$ cat config.mk
export PLATFORM = ihp-sg13g2
export DESIGN_NAME = i4001_rom
export DESIGN_NICKNAME = d
export VERILOG_FILES = /design/src/rtl/i4001_rom.sv
export SDC_FILE = /design/constraint.sdc
export NUM_CORES = 2
export LEC_CHECK = 0
export BUFFER_PORTS_ARGS = -buffer_cell sg13g2_buf_2
export CORE_UTILIZATION = 25
export CTS_CLUSTER_SIZE = 8
export DETAILED_ROUTE_END_ITERATION = 8
export PLACE_DENSITY = 0.5
export SLEW_MARGIN = 20
export SYNTH_ARGS = -nofsm -noshare
export SYNTH_HDL_FRONTEND = slang
export SYNTH_SLANG_ARGS = --single-unit
$ cat constraint.sdc
create_clock -name clk -period 4.7 [get_ports clk]
set_clock_uncertainty 0.2 [all_clocks]
set_input_delay 0.94 -clock clk [delete_from_list [all_inputs] [get_ports clk]]
set_output_delay 0.94 -clock clk [all_outputs]
set_load 0.1 [all_outputs]
$ cat src/rtl/i4001_rom.sv
// i4001-style program ROM on the MCS-4 4-bit multiplexed bus.
// Tracks the eight bus subcycles from sync, returns the addressed opcode
// nibbles in M1/M2 when this chip is selected, and provides one 4-bit I/O
// port addressed by SRC and accessed with WRR/RDR. The host loads the
// 256x8 array through a write-only programming port.
module i4001_rom #(
  parameter logic [3:0] CHIP_ID  = 4'h0,
  parameter logic [3:0] IO_RESET = 4'h0
) (
  input  logic       clk,
  input  logic       rst_n,
  input  logic       sync,
  input  logic       cm_rom,
  input  logic [3:0] dbus_in,
  output logic [3:0] dbus_out,
  output logic       dbus_oe,
  input  logic [3:0] io_in,
  output logic [3:0] io_out,
  input  logic       prog_we,
  input  logic [7:0] prog_addr,
  input  logic [7:0] prog_data,
  output logic       locked
);

  typedef enum logic [2:0] {
    PH_A1, PH_A2, PH_A3, PH_M1, PH_M2, PH_X1, PH_X2, PH_X3
  } phase_t;

  // Where the bus nibble comes from: the output register, or one half of
  // the registered ROM word (avoids a second, unregistered array read).
  typedef enum logic [1:0] {
    SRC_REG, SRC_OPR, SRC_OPA
  } out_src_t;

  localparam logic [3:0] OP_IO  = 4'hE;
  localparam logic [3:0] OP_WRR = 4'h2;
  localparam logic [3:0] OP_RDR = 4'hA;

  logic [7:0] rom [256];
  logic [7:0] rd;
  logic       rd_en;

  phase_t     phase;
  out_src_t   out_src;
  logic [3:0] addr_lo;
  logic [3:0] addr_hi;
  logic [3:0] opr_buf;
  logic [3:0] out_reg;
  logic [3:0] io_op;
  logic       io_op_valid;
  logic       rom_sel;
  logic       io_sel;
  logic       chip_match;

  assign rd_en      = locked && (phase == PH_A3);
  assign chip_match = (dbus_in == CHIP_ID);

  // Host writes and fetch reads share the array; a same-edge read sees old data.
  always_ff @(posedge clk) begin
    if (prog_we) rom[prog_addr] <= prog_data;
    if (rd_en)   rd <= rom[{addr_hi, addr_lo}];
  end

  // Phase tracking, address capture, bus drive and I/O port control.
  always_ff @(posedge clk) begin
    if (!rst_n) begin
      phase       <= PH_X3;
      locked      <= 1'b0;
      dbus_oe     <= 1'b0;
      out_reg     <= 4'h0;
      out_src     <= SRC_REG;
      io_out      <= IO_RESET;
      addr_lo     <= 4'h0;
      addr_hi     <= 4'h0;
      opr_buf     <= 4'h0;
      io_op       <= 4'h0;
      io_op_valid <= 1'b0;
      rom_sel     <= 1'b0;
      io_sel      <= 1'b0;
    end else begin
      if (sync) begin
        phase  <= PH_A1;
        locked <= 1'b1;
      end else if (locked) begin
        phase <= phase_t'(phase + 3'd1);
      end

      if (locked) begin
        case (phase)
          PH_A1: addr_lo <= dbus_in;
          PH_A2: addr_hi <= dbus_in;
          PH_A3: begin
            rom_sel <= cm_rom && chip_match;
            if (cm_rom && chip_match) begin
              dbus_oe <= 1'b1;
              out_src <= SRC_OPR;
            end
          end
          PH_M1: begin
            if (rom_sel) out_src <= SRC_OPA;
            opr_buf <= dbus_in;
          end
          PH_M2: begin
            dbus_oe <= 1'b0;
            out_src <= SRC_REG;
            if (cm_rom && (opr_buf == OP_IO)) begin
              io_op       <= dbus_in;
              io_op_valid <= 1'b1;
            end else begin
              io_op_valid <= 1'b0;
            end
          end
          PH_X1: begin
            if (io_op_valid && (io_op == OP_RDR) && io_sel) begin
              out_reg <= io_in;
              dbus_oe <= 1'b1;
            end
          end
          PH_X2: begin
            dbus_oe <= 1'b0;
            if (cm_rom && !io_op_valid) io_sel <= chip_match;
            if (io_op_valid && (io_op == OP_WRR) && io_sel) io_out <= dbus_in;
          end
          PH_X3: begin
            if (!sync) begin
              locked  <= 1'b0;
              dbus_oe <= 1'b0;
            end
          end
          default: ;
        endcase
      end
    end
  end

  // Select the bus nibble from the output register or the fetched word.
  always_comb begin
    dbus_out = out_reg;
    case (out_src)
      SRC_OPR: dbus_out = rd[7:4];
      SRC_OPA: dbus_out = rd[3:0];
      default: dbus_out = out_reg;
    endcase
  end

endmodule

# Yosys cells after proc, flatten, opt, wreduce, memory -nomap -nowiden

Memories as Yosys holds them, arrays and structs flattened. A register that Yosys moved wholly into a read port is not among the register bits.
Index checks and enable logic that the tools add are counted.

Flip-flop bits (word level): 34
RAM bits: 2048
Input bits: 29
Output and inout bits: 10
Word-level logic and storage cells: 74
Memories: 1

Add/subtract/negate cells: 1
Eq/ne operators: 16
Muxes and demuxes: 17
Reduce and logical (&&, ||, !) cells: 26

Memory list:

| name | depth | width | rd ports | clocked after Yosys merged registers in | wr ports | line | text |
|---|---|---|---|---|---|---|---|
| rom  | 256   | 8     | 1        | 1                                       | 1        | 39   | `logic [7:0] rom [256];` |

Operator list:

| cell                                           | number |
|---|---|
| == test 3 bit (second input constant)          | 4 |
| AND reduction 3 bit                            | 4 |
| 2-to-1 mux 1 bit                               | 10 |
| AND reduction 2 bit                            | 5 |
| == test 4 bit (second input constant)          | 2 |
| logical AND 1 bit                              | 8 |
| one-hot mux 4 bit (2 select lines)             | 1 |
| == test 3 x 2 -> 1 bit (second input constant) | 2 |
| 2-to-1 mux 3 bit                               | 2 |
| != test 2 bit (second input constant)          | 3 |
| one-hot mux 2 bit (3 select lines)             | 1 |
| AND reduction 5 bit                            | 1 |
| == test 4 x 2 -> 1 bit (second input constant) | 1 |
| logical NOT 4 bit                              | 1 |
| 2-to-1 mux 2 bit                               | 2 |
| one-hot mux 1 bit (4 select lines)             | 1 |
| AND reduction 4 bit                            | 1 |
| nonzero test 4 bit                             | 1 |
| adder 3 x 1 -> 3 bit (second input constant)   | 1 |
| == test 3 x 1 -> 1 bit (second input constant) | 1 |
| logical NOT 3 bit                              | 1 |
| nonzero test 3 bit                             | 1 |
| == test 2 x 1 -> 1 bit (second input constant) | 1 |
| == test 2 bit (second input constant)          | 1 |
| other kinds (4)                                | 4 |

# Longest topological paths before layout

Depth after elaboration: 5
Mapped depth: 12
Gate-level depth less buffers: 8

# Least setup slack after synthesis

No wires, ideal clock.

Path type: reg2out
Start: register out_src[0]
End: output dbus_out[1]
Data arrival time: 1.219 ns
Data required time: 3.560 ns
Path slack: 2.341 ns
Stages on the path, launching flop included: 6
Path buffers: 2
Cell sequence: dfrbpq_1 -> buf_1 -> buf_1 -> mux2_1 -> nor2_1 -> a21oi_1

Longest elaborated chain between the ends: 2
Elaborated cells on any way between the ends: 3
Classes of those cells: eq/ne: 2; mux: 1

Ends and longest elaborated chain:

| what                                                    | line | text |
|---|---|---|
| from (decl)                                             | 44   | `out_src_t out_src;` |
| from (signal assigned)                                  | 71   | `out_src <= SRC_REG;` |
| from (signal assigned)                                  | 96   | `out_src <= SRC_OPR;` |
| from (signal assigned)                                  | 100  | `if (rom_sel) out_src <= SRC_OPA;` |
| == test 2 bit or == test 2 x 1 -> 1 bit (tied branches) | 139  | `case (out_src)` |
| one-hot mux 4 bit (2 select lines) *                    | 139  |  |
| to (decl)                                               | 15   | `output logic [3:0] dbus_out,` |

Every way passes the cells marked *; elsewhere a longest branch is shown, timed or not.

==> flow_metrics.env <==
export IMPL_status="finished with violations"
export IMPL_violations="max-fanout violations"
export IMPL_path_class="flip-flop to flip-flop"
export IMPL_hold_viol_final=0
export IMPL_power_uw=45200
export IMPL_fillers=45700
export IMPL_reg2reg_from="addr_lo[2]"
export IMPL_hp_start="dbus_oe"
export IMPL_io_pins=39
export IMPL_top_regs="rom: 2048 flops, rd: 8 flops"
export IMPL_hpwlAfterDp_um=339000
export IMPL_synth_avg_cell_area_um2=26.4
export IMPL_synthCells=6823
export IMPL_detail_route_wl_per_cell_um=47.8
export IMPL_crit_path_start_kind="flip-flop"
export IMPL_ys_flop_type="dfrbpq_1"
export IMPL_drc_errors=0
export IMPL_power_frac_seq_pct=56.5
export IMPL_grt_use_total_pct=7.16
export IMPL_synth_area_um2=180000
export IMPL_cp_max_fo=8
export IMPL_vias=59000
export IMPL_p_switching_uw=7160
export IMPL_die_h_um=884
export IMPL_cts_tree="built"
export IMPL_nNetsFinal=9361
export IMPL_power_frac_clock_pct=39.9
export IMPL_slew_violations=0
export IMPL_yosys_warnings=1
export IMPL_relSlewSlack_pct=53.2
export IMPL_ys_seq_area_share_pct=56.8
export IMPL_max_cap_violations=0
export IMPL_pwr_share_comb_pct=3.6
export IMPL_leakagePower_uw=33.0
export IMPL_die_w_um=884
export IMPL_ctsHoldBuffers=0
export IMPL_cts_htree_levels=6
export IMPL_rows=224
export IMPL_cp_end_kind="flip-flop"
export IMPL_largest_reg_flops=2048
export IMPL_syn2layout_area_growth_pct=17.1
export IMPL_power_density_nw_per_um2=214
export IMPL_arrival_ns=3.63
export IMPL_reg2regPathDepth=10
export IMPL_crit_slowest_cell="dfrbpq_1"
export IMPL_clkSinkCount=2090
export IMPL_whs_path_depth=2
export IMPL_peakVddDrop_uv=3970
export IMPL_rsz0062_at_grt="false"
export IMPL_reg2reg_slack_ns=1.22
export IMPL_ant_nets=0
export IMPL_netlist_area_leader_share_pct=56.8
export IMPL_r2r_end="rd[5]"
export IMPL_clock_path_buffers=4
export IMPL_drv_fanout=5
export IMPL_dr_first_iter_drc_count=2780
export IMPL_worstMarginPinSlew_ns=1.17
export IMPL_port_buffers=38
export IMPL_max_clock_freq_ghz=0.287
export IMPL_cp_required_ns=4.85
export IMPL_p_int_uw=38000
export IMPL_drt_first_pass_iters=5
export IMPL_yosysTopAreaCell="dfrbpq_1"
export IMPL_min_to="dbus_oe"
export IMPL_fin_ws_ns=1.22
export IMPL_first_global_vias=64400
export IMPL_grt_overflow=0
export IMPL_viasPerCell=6.28
export IMPL_antenna_found_initial=16
export IMPL_ys_seq_elements=2090
export IMPL_dieArea_um2=782000
export IMPL_numCtsBuffers=331
export IMPL_max_stage_delay_ns=0.63
export IMPL_initial_utilization_pct=25.1
export IMPL_clk_latency_ns=0.49
export IMPL_cp_num_buf_inv=3
export IMPL_drive_gt1_share_pct=5.71
export IMPL_final_min_clock_period_ns=3.48
export IMPL_top_register="rom"
export IMPL_grt_pass1_wl_um=617000
export IMPL_synth_cell_types=38
export IMPL_grt_max_degree=17
export IMPL_drt_total_wl_um=449000
export IMPL_path_clk_slew_ns=0.03
export IMPL_setup_violations=0
export IMPL_crit_chain="buf_2 > buf_1 > buf_1 > o21ai_1 > a221oi_1 > a22oi_1 > o21ai_1 > a221oi_1 > nand2b_1 > a22oi_1"
export IMPL_switching_share_pct=15.8
export IMPL_well_tap_count=0
export IMPL_gp_congestion=0.459
export IMPL_fin_crit_sh_pct=74.0
export IMPL_cts_resized=0
export IMPL_cts_setup_buffers=0
export IMPL_synthTopCellsByArea="dfrbpq_1 57%, mux2_1 22%, mux4_1 10%"
export IMPL_finalSetupTns_ns=0
export IMPL_core_area_um2=719000
export IMPL_timing_hold_ws_ns=0.0887
export IMPL_cp_top_family="compound AO/OA/AOI/OAI gates"
export IMPL_cts_root_buf="buf_16"
export IMPL_detailedPlace_worstSlack_ns=1.11
export IMPL_hold_path_class="flip-flop to flip-flop"
## worst min-delay path, delay by kind of cell, from the launching register on
kind | cells | cell delay, ns
simple gates | 1 | 0.03
compound gates | 1 | 0.04
flops | 1 | 0.18
## how the worst max path moves through the flow
stage | from | endpoint | cells past startpoint
2_1_floorplan | out_src[0] | dbus_out[1] | 5
3_3_place_gp | addr_lo[2] | rd[5] | 10
3_5_place_dp | addr_lo[2] | rd[5] | 10
4_1_cts | addr_lo[2] | rd[1] | 9
5_1_grt | addr_lo[2] | rd[2] | 11
6_report | addr_lo[2] | rd[5] | 10
## cell usage after synthesis (19+ instances only)
cell type	n
buf_1	300
nand2b_1	150
a21oi_1	69
nor3_1	23
o21ai_1	168
nand4_1	31
and2_1	47
nor2b_1	19
mux2_1	2186
buf_8	105
nor2_1	290
a221oi_1	75
buf_2	329
nand3_1	55
inv_1	25
dfrbpq_1	2090
a22oi_1	59
nand2_1	184
buf_4	86
mux4_1	476
## power groups by stage
stage	Combinational, uW	Sequential (uW)	Clock, uW
5_1_grt	1780	25600	18700
3_5_place_dp	1590	25800	0
3_3_place_gp	1570	25700	0
2_1_floorplan	1160	25600	0
4_1_cts	1600	25600	18100
6_report	1620	25600	18000
## cell usage in the layout (no fill, tap or decap), drive strengths merged, types with 11 or more instances in the layout
| cell type | netlist | final |
|---|---|---|
| mux4 | 476 | 476 |
| nand2b | 150 | 150 |
| inv | 29 | 30 |
| and2 | 47 | 47 |
| a221oi | 75 | 75 |
| tiehi | 1 | 2090 |
| nand3 | 55 | 55 |
| a22oi | 59 | 59 |
| dfrbpq | 2090 | 2090 |
| o21ai | 168 | 168 |
| mux2 | 2186 | 2186 |
| nor2 | 291 | 291 |
| buf | 822 | 1299 |
| or2 | 11 | 11 |
| a21oi | 69 | 69 |
| nand4 | 31 | 31 |
| nor2b | 19 | 19 |
| nor3 | 24 | 24 |
| nand2 | 184 | 184 |
## cell type report
cell class | instances | area (um^2) | share of cell area, %
diodes | 1 | 5.44 | 0.00258
flip-flops and latches | 2090 | 102000 | 48.5
multi-input cells | 3881 | 68700 | 32.5
tie cells | 2090 | 15200 | 7.18
inverters | 29 | 172 | 0.0816
repair buffers | 909 | 7000 | 3.31
clock buffers | 390 | 17700 | 8.38
clock inverters | 1 | 5.44 | 0.00258
## stage by stage
step / std cells / cell area [um^2] / utilization, %
3_5_place_dp: 8999 / 193000 / 26.9
3_3_place_gp: 8999 / 193000 / 26.9
2_1_floorplan: 8912 / 195000 / -
6_report: 9391 / 211000 / 29.4
4_1_cts: 9390 / 211000 / 29.4
5_1_grt: 9390 / 211000 / 29.4
## cells by family after synthesis
| logic type | count (synthesis) | share of synthesized area [%] |
|---|---|---|
| AOI/OAI and AO/OA | 373 | 2.17 |
| buffers and inverters | 851 | 5.08 |
| other | 1 | 0.00403 |
| DFF | 2090 | 56.8 |
| and+or+nand+nor | 843 | 3.86 |
| xor gates and xnor gates | 3 | 0.0242 |
| muxes | 2662 | 32.1 |
## per-layer routing
| layer | vias to the layer above | wire, um | GRT usage, % |
|---|---|---|---|
| Metal1 | 29900 | - | - |
| Metal2 | 28300 | 223000 | 16.0 |
| Metal3 | 822 | 218000 | 12.7 |
| Metal4 | 21 | 7790 | 0.134 |
| Metal5 | - | 503 | 0.0228 |
(Power assumes the default switching activity.)
